**config.mk**
```make
export PLATFORM = ihp-sg13g2
export DESIGN_NAME = r4_div_iter_flat
export DESIGN_NICKNAME = d
export VERILOG_FILES = /design/src/rtl/r4_div_pkg.sv /design/src/rtl/r4_div_iter_if.sv /design/src/rtl/r4_qds.sv /design/src/rtl/r4_div_iter.sv /design/src/flat_wrapper.sv
export SDC_FILE = /design/constraint.sdc
export NUM_CORES = 1
export LEC_CHECK = 0
export BUFFER_PORTS_ARGS = -buffer_cell sg13g2_buf_2
export CAP_MARGIN = 20
export CORE_MARGIN = 20
export CORE_UTILIZATION = 50
export DETAILED_ROUTE_END_ITERATION = 12
export PLACE_DENSITY_LB_ADDON = 0.08
export SYNTH_ARGS = -nofsm -noshare
export SYNTH_HDL_FRONTEND = slang
export SYNTH_SLANG_ARGS = --single-unit
```
**constraint.sdc**
```tcl
create_clock -name clk -period 3 [get_ports clk]
set_clock_uncertainty 0.1 [all_clocks]
set_input_delay 0.45 -clock clk [delete_from_list [all_inputs] [get_ports clk]]
set_output_delay 0.45 -clock clk [all_outputs]
set_load 0.02 [all_outputs]
```
**src/rtl/r4_div_pkg.sv**
```systemverilog
// Shared types and constants for the radix-4 SRT division core and its
// quotient-digit selection table.
package r4_div_pkg;

  typedef enum logic [1:0] {
    IDLE,
    ITER,
    POST,
    DONE
  } state_t;

  // Bit positions of the one-hot quotient digit returned by r4_qds.
  localparam int QDS_NEG2 = 4;
  localparam int QDS_NEG1 = 3;
  localparam int QDS_ZERO = 2;
  localparam int QDS_POS1 = 1;
  localparam int QDS_POS2 = 0;

  // Residual is two's complement with 3 integer bits; the estimate keeps 3 of each.
  localparam int RES_INT_BITS = 3;
  localparam int EST_W        = 6;

  // Selection thresholds in units of 1/8, valid for d in [63/64, 9/8].
  localparam logic signed [EST_W-1:0] QDS_M_POS2 = 6'sd12;   //  1.5
  localparam logic signed [EST_W-1:0] QDS_M_POS1 = 6'sd3;    //  0.375
  localparam logic signed [EST_W-1:0] QDS_M_ZERO = -6'sd4;   // -0.5
  localparam logic signed [EST_W-1:0] QDS_M_NEG1 = -6'sd13;  // -1.625

endpackage

```
**src/rtl/r4_div_iter_if.sv**
```systemverilog
// Start/finish handshake bundle between the fpdiv front-end, the iterative
// divider core and the rounding stage.
interface r4_div_iter_if
  import r4_div_pkg::*;
#(
  parameter int FRAC_W     = 54,
  parameter int QUO_DIGITS = 28
);

  logic                             flush_i;
  logic                             start_valid_i;
  logic                             start_ready_o;
  logic [FRAC_W+RES_INT_BITS-1:0]   dividend_i;
  logic [FRAC_W:0]                  divisor_i;
  logic                             finish_valid_o;
  logic                             finish_ready_i;
  logic [2*QUO_DIGITS-1:0]          quo_o;
  logic                             sticky_o;

  modport master (
    output flush_i, start_valid_i, dividend_i, divisor_i, finish_ready_i,
    input  start_ready_o, finish_valid_o, quo_o, sticky_o
  );

  modport slave (
    input  flush_i, start_valid_i, dividend_i, divisor_i, finish_ready_i,
    output start_ready_o, finish_valid_o, quo_o, sticky_o
  );

endinterface

```
**src/rtl/r4_qds.sv**
```systemverilog
// Radix-4 quotient-digit selection from a 6-bit residual estimate; the
// prescaled divisor range makes the thresholds divisor-independent.
module r4_qds
  import r4_div_pkg::*;
#(
  parameter int QDS_ARCH = 2
) (
  input  logic [EST_W-1:0] rem_i,
  output logic [4:0]       q_o
);

  logic signed [EST_W-1:0] est;
  assign est = signed'(rem_i);

  if (QDS_ARCH == 0) begin : g_chain
    always_comb begin
      // NOTE: assign every output a default first so no path through the block leaves it unassigned (no latch).
      q_o = '0;
      if (est >= QDS_M_POS2)      q_o[QDS_POS2] = 1'b1;
      else if (est >= QDS_M_POS1) q_o[QDS_POS1] = 1'b1;
      else if (est >= QDS_M_ZERO) q_o[QDS_ZERO] = 1'b1;
      else if (est >= QDS_M_NEG1) q_o[QDS_NEG1] = 1'b1;
      else                        q_o[QDS_NEG2] = 1'b1;
    end
  end else begin : g_range
    // Each digit decoded independently from its own interval.
    assign q_o[QDS_POS2] = (est >= QDS_M_POS2);
    assign q_o[QDS_POS1] = (est >= QDS_M_POS1) && (est < QDS_M_POS2);
    assign q_o[QDS_ZERO] = (est >= QDS_M_ZERO) && (est < QDS_M_POS1);
    assign q_o[QDS_NEG1] = (est >= QDS_M_NEG1) && (est < QDS_M_ZERO);
    assign q_o[QDS_NEG2] = (est < QDS_M_NEG1);
  end

endmodule

```
**src/rtl/r4_div_iter.sv**
```systemverilog
// Iterative radix-4 SRT fraction divider: carry-save residual, one digit per
// cycle, on-the-fly quotient conversion and a final sign/sticky correction.
module r4_div_iter
  import r4_div_pkg::*;
#(
  parameter int FRAC_W     = 54,
  parameter int QUO_DIGITS = 28,
  parameter int QDS_ARCH   = 2
) (
  input  logic           clk,
  input  logic           rst_n,
  r4_div_iter_if.slave   bus
);

  localparam int W     = FRAC_W + RES_INT_BITS;
  localparam int QW    = 2 * QUO_DIGITS;
  localparam int CNT_W = (QUO_DIGITS > 1) ? $clog2(QUO_DIGITS) : 1;

  state_t           state, state_nxt;
  logic [W-1:0]     ws, wc;
  logic [FRAC_W:0]  d;
  logic [QW-1:0]    q_acc, qm_acc;
  logic [CNT_W-1:0] cnt;
  logic [QW-1:0]    quo;
  logic             sticky;
  logic             accept;

  assign bus.start_ready_o  = (state == IDLE) && !bus.flush_i;
  assign bus.finish_valid_o = (state == DONE);
  assign bus.quo_o          = quo;
  assign bus.sticky_o       = sticky;
  assign accept             = bus.start_valid_i && bus.start_ready_o;

  // Residual estimate: truncated tops of 4ws and 4wc, summed modulo 64.
  logic [W-1:0]     ws_x4, wc_x4;
  logic [EST_W-1:0] est;
  logic [4:0]       q_onehot;

  assign ws_x4 = {ws[W-3:0], 2'b00};
  assign wc_x4 = {wc[W-3:0], 2'b00};
  assign est   = ws_x4[W-1 -: EST_W] + wc_x4[W-1 -: EST_W];

  r4_qds #(.QDS_ARCH(QDS_ARCH)) u_qds (
    .rem_i (est),
    .q_o   (q_onehot)
  );

  // Divisor multiple and on-the-fly conversion, both keyed on the digit.
  logic [W-1:0]  d1, d2, dmul;
  logic          inj;
  logic [QW-1:0] q_nxt, qm_nxt;

  assign d1 = {{(W-FRAC_W-1){1'b0}}, d};
  assign d2 = {d1[W-2:0], 1'b0};

  always_comb begin
    dmul   = '0;
    inj    = 1'b0;
    q_nxt  = {q_acc[QW-3:0], 2'd0};
    qm_nxt = {qm_acc[QW-3:0], 2'd3};
    case (1'b1)
      q_onehot[QDS_POS2]: begin
        dmul   = ~d2;
        inj    = 1'b1;
        q_nxt  = {q_acc[QW-3:0], 2'd2};
        qm_nxt = {q_acc[QW-3:0], 2'd1};
      end
      q_onehot[QDS_POS1]: begin
        dmul   = ~d1;
        inj    = 1'b1;
        q_nxt  = {q_acc[QW-3:0], 2'd1};
        qm_nxt = {q_acc[QW-3:0], 2'd0};
      end
      q_onehot[QDS_ZERO]: ;
      q_onehot[QDS_NEG1]: begin
        dmul   = d1;
        q_nxt  = {qm_acc[QW-3:0], 2'd3};
        qm_nxt = {qm_acc[QW-3:0], 2'd2};
      end
      q_onehot[QDS_NEG2]: begin
        dmul   = d2;
        q_nxt  = {qm_acc[QW-3:0], 2'd2};
        qm_nxt = {qm_acc[QW-3:0], 2'd1};
      end
      default: ;
    endcase
  end

  // 3:2 compressor; the two's-complement +1 lands in the carry's empty LSB.
  logic [W-1:0] ws_nxt, wc_nxt;
  logic [W-2:0] maj;

  assign maj    = (ws_x4[W-2:0] & wc_x4[W-2:0]) |
                  (ws_x4[W-2:0] & dmul[W-2:0])  |
                  (wc_x4[W-2:0] & dmul[W-2:0]);
  assign ws_nxt = ws_x4 ^ wc_x4 ^ dmul;
  assign wc_nxt = {maj, inj};

  logic [W-1:0] w_final;
  assign w_final = ws + wc;

  always_comb begin
    state_nxt = state;
    if (bus.flush_i) begin
      state_nxt = IDLE;
    end else begin
      case (state)
        IDLE:    if (bus.start_valid_i) state_nxt = ITER;
        ITER:    if (cnt == '0) state_nxt = POST;
        POST:    state_nxt = DONE;
        DONE:    if (bus.finish_ready_i) state_nxt = IDLE;
        default: state_nxt = IDLE;
      endcase
    end
  end

  always_ff @(posedge clk or negedge rst_n) begin
    // NOTE: sequential state uses non-blocking assignments so every register samples pre-edge values.
    if (!rst_n) state <= IDLE;
    else        state <= state_nxt;
  end

  always_ff @(posedge clk or negedge rst_n) begin
    if (!rst_n) begin
      ws     <= '0;
      wc     <= '0;
      d      <= '0;
      q_acc  <= '0;
      qm_acc <= '0;
      cnt    <= '0;
      quo    <= '0;
      sticky <= 1'b0;
    end else if (!bus.flush_i) begin
      case (state)
        IDLE: if (accept) begin
          ws     <= bus.dividend_i;
          wc     <= '0;
          d      <= bus.divisor_i;
          q_acc  <= '0;
          qm_acc <= '0;
          cnt    <= CNT_W'(QUO_DIGITS - 1);
        end
        ITER: begin
          ws     <= ws_nxt;
          wc     <= wc_nxt;
          q_acc  <= q_nxt;
          qm_acc <= qm_nxt;
          cnt    <= cnt - CNT_W'(1);
        end
        POST: begin
          // A negative remainder means the last digit overshot by one ulp.
          quo    <= w_final[W-1] ? qm_acc : q_acc;
          sticky <= |w_final;
        end
        default: ;
      endcase
    end
  end

endmodule

```
**src/flat_wrapper.sv**
```systemverilog
// flat-port wrapper written by rule: the top's interface ports become plain ports
module r4_div_iter_flat import r4_div_pkg::*;
#(
  parameter int FRAC_W     = 54,
  parameter int QUO_DIGITS = 28,
  parameter int QDS_ARCH   = 2
)
  (clk, rst_n, bus_flush_i, bus_start_valid_i, bus_dividend_i, bus_divisor_i, bus_finish_ready_i, bus_start_ready_o, bus_finish_valid_o, bus_quo_o, bus_sticky_o);
  r4_div_iter_if #(.FRAC_W(FRAC_W), .QUO_DIGITS(QUO_DIGITS)) bus_i ();
  input  logic clk;
  input  logic rst_n;
  input wire logic [$bits(bus_i.flush_i)-1:0] bus_flush_i;
  input wire logic [$bits(bus_i.start_valid_i)-1:0] bus_start_valid_i;
  input wire logic [$bits(bus_i.dividend_i)-1:0] bus_dividend_i;
  input wire logic [$bits(bus_i.divisor_i)-1:0] bus_divisor_i;
  input wire logic [$bits(bus_i.finish_ready_i)-1:0] bus_finish_ready_i;
  output wire logic [$bits(bus_i.start_ready_o)-1:0] bus_start_ready_o;
  output wire logic [$bits(bus_i.finish_valid_o)-1:0] bus_finish_valid_o;
  output wire logic [$bits(bus_i.quo_o)-1:0] bus_quo_o;
  output wire logic [$bits(bus_i.sticky_o)-1:0] bus_sticky_o;
  assign bus_i.flush_i = bus_flush_i;
  assign bus_i.start_valid_i = bus_start_valid_i;
  assign bus_i.dividend_i = bus_dividend_i;
  assign bus_i.divisor_i = bus_divisor_i;
  assign bus_i.finish_ready_i = bus_finish_ready_i;
  assign bus_start_ready_o = bus_i.start_ready_o;
  assign bus_finish_valid_o = bus_i.finish_valid_o;
  assign bus_quo_o = bus_i.quo_o;
  assign bus_sticky_o = bus_i.sticky_o;
  r4_div_iter #(.FRAC_W(FRAC_W), .QUO_DIGITS(QUO_DIGITS), .QDS_ARCH(QDS_ARCH)) u_core (.clk(clk), .rst_n(rst_n), .bus(bus_i));
endmodule
```
==> results of run 1 <==
flip-flops by register name (all words and copies together) (netlist names):
signal	count
u_core.ws	57
u_core.bus.quo_o	56
u_core.q_acc	56
u_core.qm_acc	56
u_core.d	55
u_core.wc	55
u_core.cnt	5
u_core.state	2
u_core.bus.sticky_o	1
worst max-delay path by stage:
stage,end,slack [ns],cells after the start,start
after detailed placement,u_core.bus.sticky_o,-0.13,15,u_core.ws[52]
after floorplan,u_core.bus.quo_o[21],0.43,24,u_core.ws[1]
final,u_core.bus.sticky_o,0.06,13,u_core.ws[5]
after CTS,u_core.ws[2],0.02,18,u_core.ws[50]
after global routing,u_core.bus.sticky_o,-0.04,15,u_core.ws[5]
after global placement,u_core.bus.sticky_o,0.009,15,u_core.ws[52]
synthesized netlist by cell type:
master / number / share of area
nand3b_1: 4 / 0.0012
or2_1: 19 / 0.0040
nand2_1: 208 / 0.035
mux2_1: 309 / 0.13
a21oi_1: 168 / 0.035
nand3_1: 65 / 0.014
or3_1: 9 / 0.0027
or4_1: 1 / 0.00034
buf_1: 277 / 0.047
nor4_2: 2 / 0.0010
a21o_1: 36 / 0.011
nand4_1: 16 / 0.0040
and3_1: 7 / 0.0021
buf_4: 14 / 0.0047
xor2_1: 31 / 0.010
nand2_2: 1 / 0.00025
a21oi_2: 2 / 0.00067
inv_1: 212 / 0.027
nor3_1: 68 / 0.014
nor2b_1: 31 / 0.0065
nor3_2: 1 / 0.00038
and4_1: 4 / 0.0013
dfrbpq_1: 343 / 0.39
buf_2: 70 / 0.015
o21ai_1: 321 / 0.068
and2_1: 31 / 0.0065
a22oi_1: 155 / 0.039
and3_2: 2 / 0.00059
nor4_1: 15 / 0.0038
xnor2_1: 110 / 0.037
buf_8: 6 / 0.0033
a221oi_1: 77 / 0.026
nor2_1: 296 / 0.050
nand2b_1: 45 / 0.0095
cell type report:
| cell class | instances | area (um2) |
|---|---|---|
| Inverter | 212 | 1150 |
| Sequential cell | 343 | 16800 |
| Clock inverter | 1 | 5.44 |
| Multi-Input combinational cell | 2034 | 22200 |
| Timing Repair Buffer | 587 | 4840 |
| Fill cell | 4714 | 36600 |
| Clock buffer | 57 | 2590 |
worst max-delay path, stage by stage (launching register included):
cell	delay, ns
dfrbpq_1	0.23
xnor2_1	0.21
nor3_2	0.10
a221oi_1	0.19
buf_2	0.15
o21ai_1	0.09
and3_1	0.14
a221oi_1	0.32
nand4_1	0.36
nor4_2	0.22
nand4_1	0.19
nor4_2	0.25
and4_1	0.20
a21oi_1	0.06
kinds of logic after synthesis:
| family | synth area share |
|---|---|
| AOI/OAI and AO/OA | 0.179 |
| xor gates and xnor gates | 0.0475 |
| buffers and inverters | 0.0962 |
| DFF | 0.390 |
| muxes | 0.130 |
| and+or+nand+nor | 0.157 |
repair_timing:
action / in CTS / in global routing
cloned: 0 / 0
gates resized for setup: 2 / 18
pin swaps: 2 / 22
endpoints found under the setup margin: 2 / 120
setup buffers: 2 / 30
stage by stage:
step	util	cell area [um2]	instances	hold WS, ns
final	0.565	47600	3234	0.195
after floorplan	-	43100	2956	0.160
after CTS	0.561	47300	3204	0.163
after global routing	0.565	47600	3234	0.168
after detailed placement	0.530	44700	3144	0.189
after global placement	0.530	44700	3144	0.174
layer usage:
metal | vias to the layer above | track usage | wire (um)
Metal5 | - | 0 | 3
Metal4 | 4 | 0.000760 | 2850
Metal3 | 532 | 0.177 | 42900
Metal2 | 9781 | 0.257 | 48200
Metal1 | 10900 | - | -
power by group through the flow:
stage | logic (W) | registers [W] | clock network [W]
after detailed placement | 0.0107 | 0.00792 | 0
after CTS | 0.0108 | 0.00787 | 0.00422
after global placement | 0.0105 | 0.00789 | 0
after global routing | 0.0121 | 0.00798 | 0.00438
final | 0.0111 | 0.00790 | 0.00419
after floorplan | 0.00843 | 0.00731 | 0
==> results by group, run 1 <==
Outcome
  • Status: finished clean

Pwr
  • Sw power: 0.00843 W
  • PD cells: 486 mW/mm2
  • Maximum VDD drop: 11.4 mV
  • Clock Power Share: 0.181
  • Static Leak: 2550 nW
  • Internal power: 0.0147 W
  • Flop pwr share: 0.341
  • Combinational share of power: 0.478
  • Switching share of power: 0.364
  • PnR Total Power: 0.0231 W

STA
  • Crit share post-route: 0.980
  • Max-fanout violation count: 0
  • Final hold vios: 0
  • Final min period: 2.94 ns
  • Sum Neg Setup Slack: 0 ns
  • Final WS setup: 0.0609 ns
  • Slew headroom: 0.784
  • Pins Over Slew Limit: 0
  • Final setup vio count: 0
  • Fmax: 340 MHz
  • Worst slew pin tran: 0.542 ns
  • RSZ-0062 raised after global routing: true

Placed design
  • Placer Congestion: 0.522
  • Dpl hpwl: 74700 um
  • PortBufs: 175
  • Pre-CTS WS: -0.134 ns

Layout
  • Diode count: 0
  • Most frequent cells in the layout: buf_1 (350), dfrbpq_1 (340), o21ai_1 (321)
  • Area Overhead vs Synth: 10.5%
  • Most common cell after layout, fill and taps aside: buf_1
  • Nets: 3347
  • Share of cells above drive strength 1: 0.0974

Hold path
  • Hold endpoint: u_core.ws[56]
  • Depth of the worst hold-timing path: 2
  • Hold WC Path Type: flop to flop
  • Hold Startpoint: u_core.ws[56]

Floorplanning
  • Core Box Area: 0.0843 mm2
  • Die Y: 334 um
  • Initial Utilization: 0.511
  • DIE WIDTH: 334 um
  • Io pins: 176
  • Well Taps: 0
  • Num rows: 76
  • Die area: 0.111 mm2

Routing
  • Avg WL per Cell: 29.0 um
  • WL final: 93900 um
  • Detailed Routing Iterations Pass 1: 5
  • Vias per inst: 6.56
  • Routed Antenna Nets: 0
  • DRC Markers: 0
  • Vias: 21.2k
  • 1st-iter DRT viols: 1248

Yosys
  • Synth Register Bits: 343
  • Ys Warns: 1
  • Syn nets: 3073
  • Cell Area, Synth: 0.0431 mm2
  • Synth cell types: 34
  • Mapped Avg Cell Area: 14.6 um2
  • Cell count after synthesis: 2956
  • Sequential share of the synthesized area: 0.390

Setup path
  • R2r worst-path depth: 13
  • CP startpoint kind: flop
  • Crit-path max FO: 6
  • R2R Setup Slk: 0.06 ns
  • FF-to-FF Start: u_core.ws[5]
  • Worst Setup End Kind: flop
  • R2r endpoint: u_core.bus.sticky_o
  • CP arrival: 3.00 ns
  • Worst Setup Path Type: flop to flop
  • Required time of the critical path: 3.06 ns

Global routing
  • First-pass GRT wire length: 144000 um
  • Initial antenna violation count: 0
  • Largest net degree at the start of global routing: 9
  • Number of global-route vias before repair: 21.2k
  • Grt ovf: 0
  • Total Routing Usage GR: 0.107

CTS
  • Max clock buf depth: 3
  • Clock sink count: 343
  • Root Buffer: buf_16
  • CTS tree: done
  • CTS HTree Levels: 3
  • CTS buffer count: 52
  • Clock Pin Slew Worst Setup and Hold Paths: 0.03 ns
  • Cts-stage hold buffer count: 0
  • Clock Latency Late Sink: 0.29 ns

Run
  • Max-cap violation count: 0
(Power assumes the default switching activity.)
==> inputs of run 2 (changes only) <==
--- a/config.mk
+++ b/config.mk
@@ -8,8 +8,9 @@
 export BUFFER_PORTS_ARGS = -buffer_cell sg13g2_buf_2
 export CAP_MARGIN = 20
 export CORE_MARGIN = 20
-export CORE_UTILIZATION = 50
+export CORE_UTILIZATION = 62
 export DETAILED_ROUTE_END_ITERATION = 12
+export HOLD_SLACK_MARGIN = 0.06
 export PLACE_DENSITY_LB_ADDON = 0.08
 export SYNTH_ARGS = -nofsm -noshare
 export SYNTH_HDL_FRONTEND = slang
==> run 2 against run 1 <==
- combinational power about the same
- flip-flop and latch count unchanged
- design area down 0.31%
- sequential share of layout area up 0.099 points
- power down 0.90%
- wire length down 2.2%
- core utilization up 13 points
- worst setup slack better by 0.070 ns
- critical path depth unchanged
- non-clock buffer count down 4
- critical path type unchanged
==> results by group, run 2 (same netlist as run 1, synthesis figures left out) <==
Setup path
  • Worst Setup Path Type: flop to flop
  • Required time of the critical path: 3.11 ns (+0.05 ns)
  • Crit path cell chain: xnor2_1, mux2_1, a21oi_1, nand4_1, nor4_2, o21ai_1, a221oi_1, nand4_1, nor4_2, nand4_1, nor4_2, and4_1, a21oi_1
  • CP arrival: 2.98 ns (-0.02 ns)
  • CP startpoint kind: flop
  • Largest stage delay, worst path: 0.28 ns (-0.08 ns)
  • R2R Setup Slk: 0.13 ns (+0.07 ns)
  • Worst Setup End Kind: flop
  • Critical path's slowest cell: nand4_1
  • CP bufs+invs: 0 (-1)
  • CP delay by family, top: simple AND/OR/NAND/NOR gates
  • Crit-path max FO: 7 (+1)

STA
  • Final min period: 2.87 ns (-0.0701 ns)
  • Max-fanout violation count: 0 (unchanged)
  • Slew headroom: 0.767 (-0.0162)
  • Crit share post-route: 0.956 (-0.0234)
  • Fmax: 349 MHz (+2.4%)
  • Final hold vios: 0 (unchanged)
  • Fin Hold WS: 0.164 ns (-0.0316 ns)
  • Final setup vio count: 0 (unchanged)
  • Pins Over Slew Limit: 0 (unchanged)
  • RSZ-0062 raised after global routing: true
  • Worst slew pin tran: 0.583 ns (+0.0407 ns)

Global routing
  • Initial antenna violation count: 0 (unchanged)
  • First-pass GRT wire length: 142000 um (-1.4%)
  • Largest net degree at the start of global routing: 9 (unchanged)
  • Number of global-route vias before repair: 20.9k (-1.2%)
  • Total Routing Usage GR: 0.126 (+0.0196)
  • Grt ovf: 0 (unchanged)

Routing
  • DRC Markers: 0 (unchanged)
  • Max layer used: Metal5
  • Metal3 wire len: 40100 um (-6.7%)
  • Detailed Routing Iterations Pass 1: 5 (unchanged)
  • 1st-iter DRT viols: 1451 (+16%)
  • Avg WL per Cell: 28.4 um (-2.1%)
  • Routed Antenna Nets: 0 (unchanged)
  • Vias: 21.6k (+2.1%)
  • WL Metal4: 5470 um (+92%)
  • Metal2 WL: 46200 um (-4.0%)
  • WL final: 91900 um (-2.2%)
  • Vias per inst: 6.70 (+2.2%)

CTS
  • Clock Pin Slew Worst Setup and Hold Paths: 0.03 ns (about the same)
  • CTS buffer count: 52 (unchanged)
  • Clock sink count: 343 (unchanged)
  • Root Buffer: buf_8
  • CTS tree: done
  • CTS HTree Levels: 3 (unchanged)
  • Clock Latency Late Sink: 0.35 ns (+0.06 ns)
  • Max clock buf depth: 3 (unchanged)

Hold path
  • Hold WC Path Type: input pin to flop

Layout
  • Nets: 3343 (-0.12%)
  • FILL cells: 3338 (-29%)
  • Area Overhead vs Synth: 10.1%
  • Most common cell after layout, fill and taps aside: buf_1
  • Max reg flops: 57 (unchanged)
  • Non-Filler Instances: 3230 (-0.12%)
  • Most frequent cells in the layout: buf_1 (351), dfrbpq_1 (343), o21ai_1 (321)
  • Final core occ: 0.692 (+0.127)
  • Largest reg by FF count: u_core.ws
  • Diode count: 0 (unchanged)
  • Share of cells above drive strength 1: 0.0938 (-0.00359)

Placed design
  • Dpl cells: 3150 (+0.19%)
  • PortBufs: 175 (unchanged)
  • Dpl hpwl: 72800 um (-2.5%)
  • Placer Congestion: 0.529 (+1.4%)

Pwr
  • PD cells: 483 mW/mm2 (-0.59%)
  • PnR Total Power: 0.0229 W (-0.90%)
  • Static Leak: 1610 nW (-37%)
  • Maximum VDD drop: 12.7 mV (+12%)

Floorplanning
  • Num rows: 69 (-9.2%)
  • Die Y: 304 um (-9.0%)
  • Core Box Area: 0.0686 mm2 (-19%)
  • Initial Utilization: 0.628 (+0.117)
  • Well Taps: 0 (unchanged)
  • DIE WIDTH: 304 um (-9.0%)
  • Die area: 0.0922 mm2 (-17%)
  • Io pins: 176 (unchanged)

Outcome
  • Status: finished clean

Run
  • Max-cap violation count: 0 (unchanged)
[run 2: timing repair]
action                                  CTS  global route
endpoints found under the setup margin    1            93
setup buffers                             1            21
hold buffers                              0             0
gates resized for setup                   0             7
hold endpoints to repair                  0             0
pin swaps                                 0            15
[run 2: worst register-to-register path: cells and delay by family (launching register included)]
kind,cells,stage delay [ns]
mux,1,0.26
compound gates,4,0.53
simple gates,7,1.35
flops,1,0.26
xor+xnor,1,0.25
[run 2: worst paths after layout]
path	endpoint	cells past startpoint	from
setup / recovery	u_core.bus.sticky_o	13	u_core.ws[44]
min in group asynchronous	u_core.q_acc[25]	2	rst_n
setup reg to reg	u_core.bus.sticky_o	13	u_core.ws[44]
max in group asynchronous	u_core.wc[11]	4	rst_n
hold reg to reg	u_core.cnt[4]	1	u_core.cnt[4]
hold / removal	u_core.d[20]	3	bus_divisor_i[20]
[run 2: metal layers]
| metal | up-vias | GRT usage |
|---|---|---|
| Metal5 | - | 0 |
| Metal4 | 18 | 0.00521 |
| Metal3 | 864 | 0.195 |
| Metal2 | 9869 | 0.319 |
| Metal1 | 10900 | - |
[run 2: layout make-up]
class | instances | area [um2] | share of cell area
multi-input combinational | 2034 | 22200 | 0.468
sequential | 343 | 16800 | 0.354
timing repair buffer | 583 | 4910 | 0.103
clock buffer | 57 | 2390 | 0.0504
inverter | 212 | 1150 | 0.0243
clock inverter | 1 | 5.44 | 0.000115
[run 2: report_power, final]
part           switching (W)  internal [W]
registers           0.000744       0.00718
clock network        0.00137       0.00253
logic                0.00628       0.00483
total                0.00839        0.0145
[run 2: metrics by stage]
| step | setup slack [ns] | TNS (ns) | instance area (um2) |
|---|---|---|---|
| 3_3_place_gp | 0.0584 | 0 | 44800 |
| 4_1_cts | 0.0272 | 0 | 47200 |
| 6_report | 0.131 | 0 | 47500 |
| 3_5_place_dp | 0.0208 | 0 | 44800 |
| 2_1_floorplan | 0.430 | 0 | 43100 |
| 5_1_grt | -0.0681 | -0.0810 | 47500 |
==> inputs of run 3 (changes only) <==
--- a/config.mk
+++ b/config.mk
@@ -11,7 +11,7 @@
 export CORE_UTILIZATION = 62
 export DETAILED_ROUTE_END_ITERATION = 12
 export HOLD_SLACK_MARGIN = 0.06
-export PLACE_DENSITY_LB_ADDON = 0.08
+export PLACE_DENSITY = 0.89
 export SYNTH_ARGS = -nofsm -noshare
 export SYNTH_HDL_FRONTEND = slang
 export SYNTH_SLANG_ARGS = --single-unit
==> run 3 against run 2 <==
- critical endpoint unchanged
- register-to-register slack got worse by 0.02 ns
- via count rose by 4.9%
- largest power group unchanged
- worst hold slack improved by 0.0084 ns
==> results by group, run 3 (same netlist as run 1, synthesis figures left out) <==
Routing
  • Detailed Routing Iterations Pass 1: 8 (+3)
  • Routed Antenna Nets: 0 (unchanged)
  • Vias: 22.7k (+4.9%)
  • WL final: 94800 um (+3.3%)
  • Vias per inst: 7.12 (+6.3%)
  • Avg WL per Cell: 29.7 um (+4.6%)
  • 1st-iter DRT viols: 2071 (+43%)
  • DRC Markers: 0 (unchanged)

Layout
  • Share of cells above drive strength 1: 0.0856 (-0.00820)
  • Max reg flops: 57 (unchanged)
  • Area Overhead vs Synth: 8.80%
  • Nets: 3302 (-1.2%)
  • Diode count: 0 (unchanged)
  • Largest reg by FF count: u_core.ws
  • Most common cell after layout, fill and taps aside: dfrbpq_1
  • Most frequent cells in the layout: dfrbpq_1 (343), buf_1 (340), o21ai_1 (321)
  • Non-Filler Instances: 3189 (-1.3%)

STA
  • Pins Over Slew Limit: 0 (unchanged)
  • Crit share post-route: 0.964 (+0.00719)
  • Worst slew pin tran: 0.564 ns (-0.0190 ns)
  • Final setup vio count: 0 (unchanged)
  • Max-fanout violation count: 0 (unchanged)
  • Final hold vios: 0 (unchanged)
  • RSZ-0062 raised after global routing: true
  • Fmax: 346 MHz (-0.75%)
  • Final min period: 2.89 ns (+0.0216 ns)
  • Slew headroom: 0.775 (+0.00757)
  • Fin Hold WS: 0.172 ns (+0.00839 ns)

Floorplanning
  • DIE WIDTH: 304 um (unchanged)
  • Die Y: 304 um (unchanged)
  • Well Taps: 0 (unchanged)
  • Die area: 0.0922 mm2 (unchanged)
  • Initial Utilization: 0.628 (unchanged)
  • Io pins: 176 (unchanged)
  • Core Box Area: 0.0686 mm2 (unchanged)
  • Num rows: 69 (unchanged)

CTS
  • CTS HTree Levels: 3 (unchanged)
  • Cts-stage hold buffer count: 0 (unchanged)
  • Max clock buf depth: 3 (unchanged)
  • Root Buffer: buf_8
  • CTS buffer count: 52 (unchanged)
  • Clock sink count: 343 (unchanged)
  • Clock Latency Late Sink: 0.34 ns (about the same)
  • Clock Pin Slew Worst Setup and Hold Paths: 0.03 ns (about the same)
  • CTS tree: done

Pwr
  • PD cells: 481 mW/mm2 (-0.40%)
  • Static Leak: 1700 nW (+5.9%)
  • Maximum VDD drop: 14.9 mV (+17%)

Setup path
  • CP arrival: 3.01 ns (+0.03 ns)
  • Largest stage delay, worst path: 0.26 ns (-0.02 ns)
  • CP startpoint kind: flop
  • Required time of the critical path: 3.12 ns (about the same)
  • Crit-path max FO: 8 (+1)
  • CP delay by family, top: simple AND/OR/NAND/NOR gates
  • Worst Setup Path Type: flop to flop
  • Critical path's slowest cell: dfrbpq_1
  • Worst Setup End Kind: flop
  • CP bufs+invs: 1 (+1)
  • Crit path cell chain: xnor2_1, nor3_2, a221oi_1, o21ai_1, a221oi_1, buf_1, nand2b_1, a21o_1, xnor2_1, nand4_1, nor4_1, nand4_1, nor4_2, and4_1, a21oi_1
  • R2R Setup Slk: 0.11 ns (-0.02 ns)

Placed design
  • PortBufs: 175 (unchanged)
  • Placer Congestion: 0.537 (+1.6%)
  • Dpl cells: 3125 (-0.79%)
  • Dpl hpwl: 73400 um (+0.72%)

Global routing
  • Initial antenna violation count: 0 (unchanged)
  • First-pass GRT wire length: 147000 um (+3.3%)
  • Grt ovf: 0 (unchanged)
  • Total Routing Usage GR: 0.130 (+0.00373)
  • Number of global-route vias before repair: 21.1k (+1.1%)
  • Largest net degree at the start of global routing: 9 (unchanged)

Run
  • Max-cap violation count: 0 (unchanged)

Hold path
  • Hold WC Path Type: input pin to flop

Outcome
  • Status: finished clean
-- run 3: metal layers --
metal	wire, um	part of all wire	global-route usage
Metal3	40900	0.43	0.198
Metal5	130	0.0014	0
Metal2	45900	0.48	0.328
Metal4	7880	0.083	0.00900
-- run 3: final timing paths --
check	from	end	cells after the start
worst max-delay path	u_core.ws[4]	u_core.bus.sticky_o	15
min in group asynchronous	rst_n	u_core.ws[8]	2
max in group asynchronous	rst_n	u_core.q_acc[39]	5
worst max register to register	u_core.ws[4]	u_core.bus.sticky_o	15
worst min-delay path	bus_divisor_i[34]	u_core.d[34]	3
worst min register to register	u_core.cnt[4]	u_core.cnt[4]	1
-- run 3: area by class of cell --
type	instances	area (um2)
Clock buffer	57	2390
Clock inverter	1	5.44
Fill cell	3035	21700
Inverter	212	1150
Multi-Input combinational cell	2034	22200
Sequential cell	343	16800
Timing Repair Buffer	542	4360
-- run 3: power by group --
part	switching, W	total, W	internal, W
Sequential	0.000729	0.00791	0.00718
Clock	0.00139	0.00392	0.00253
Combinational	0.00627	0.0107	0.00446
-- run 3: worst reg2reg max path: stages (launching register included) --
cell	delay (ns)
dfrbpq_1	0.26
xnor2_1	0.18
nor3_2	0.09
a221oi_1	0.26
o21ai_1	0.14
a221oi_1	0.19
buf_1	0.17
nand2b_1	0.10
a21o_1	0.16
xnor2_1	0.11
nand4_1	0.15
nor4_1	0.23
nand4_1	0.19
nor4_2	0.19
and4_1	0.20
a21oi_1	0.06
-- run 3: stage by stage --
step                      setup WS [ns]   util  area (um2)  TNS [ns]  power (W)
after floorplan                   0.430      -       43100         0     0.0157
after global placement            0.167  0.647       44400         0     0.0178
after detailed placement         0.0608  0.647       44400         0     0.0182
after CTS                        0.0351  0.682       46800         0     0.0222
after global routing            -0.0541  0.683       46900   -0.0541     0.0237
final                             0.109  0.683       46900         0     0.0226
-- run 3: timing repair --
item                       in CTS  in global routing
setup buffers                   0                  6
setup endpoints to repair       0                 93
resized for setup               0                  7
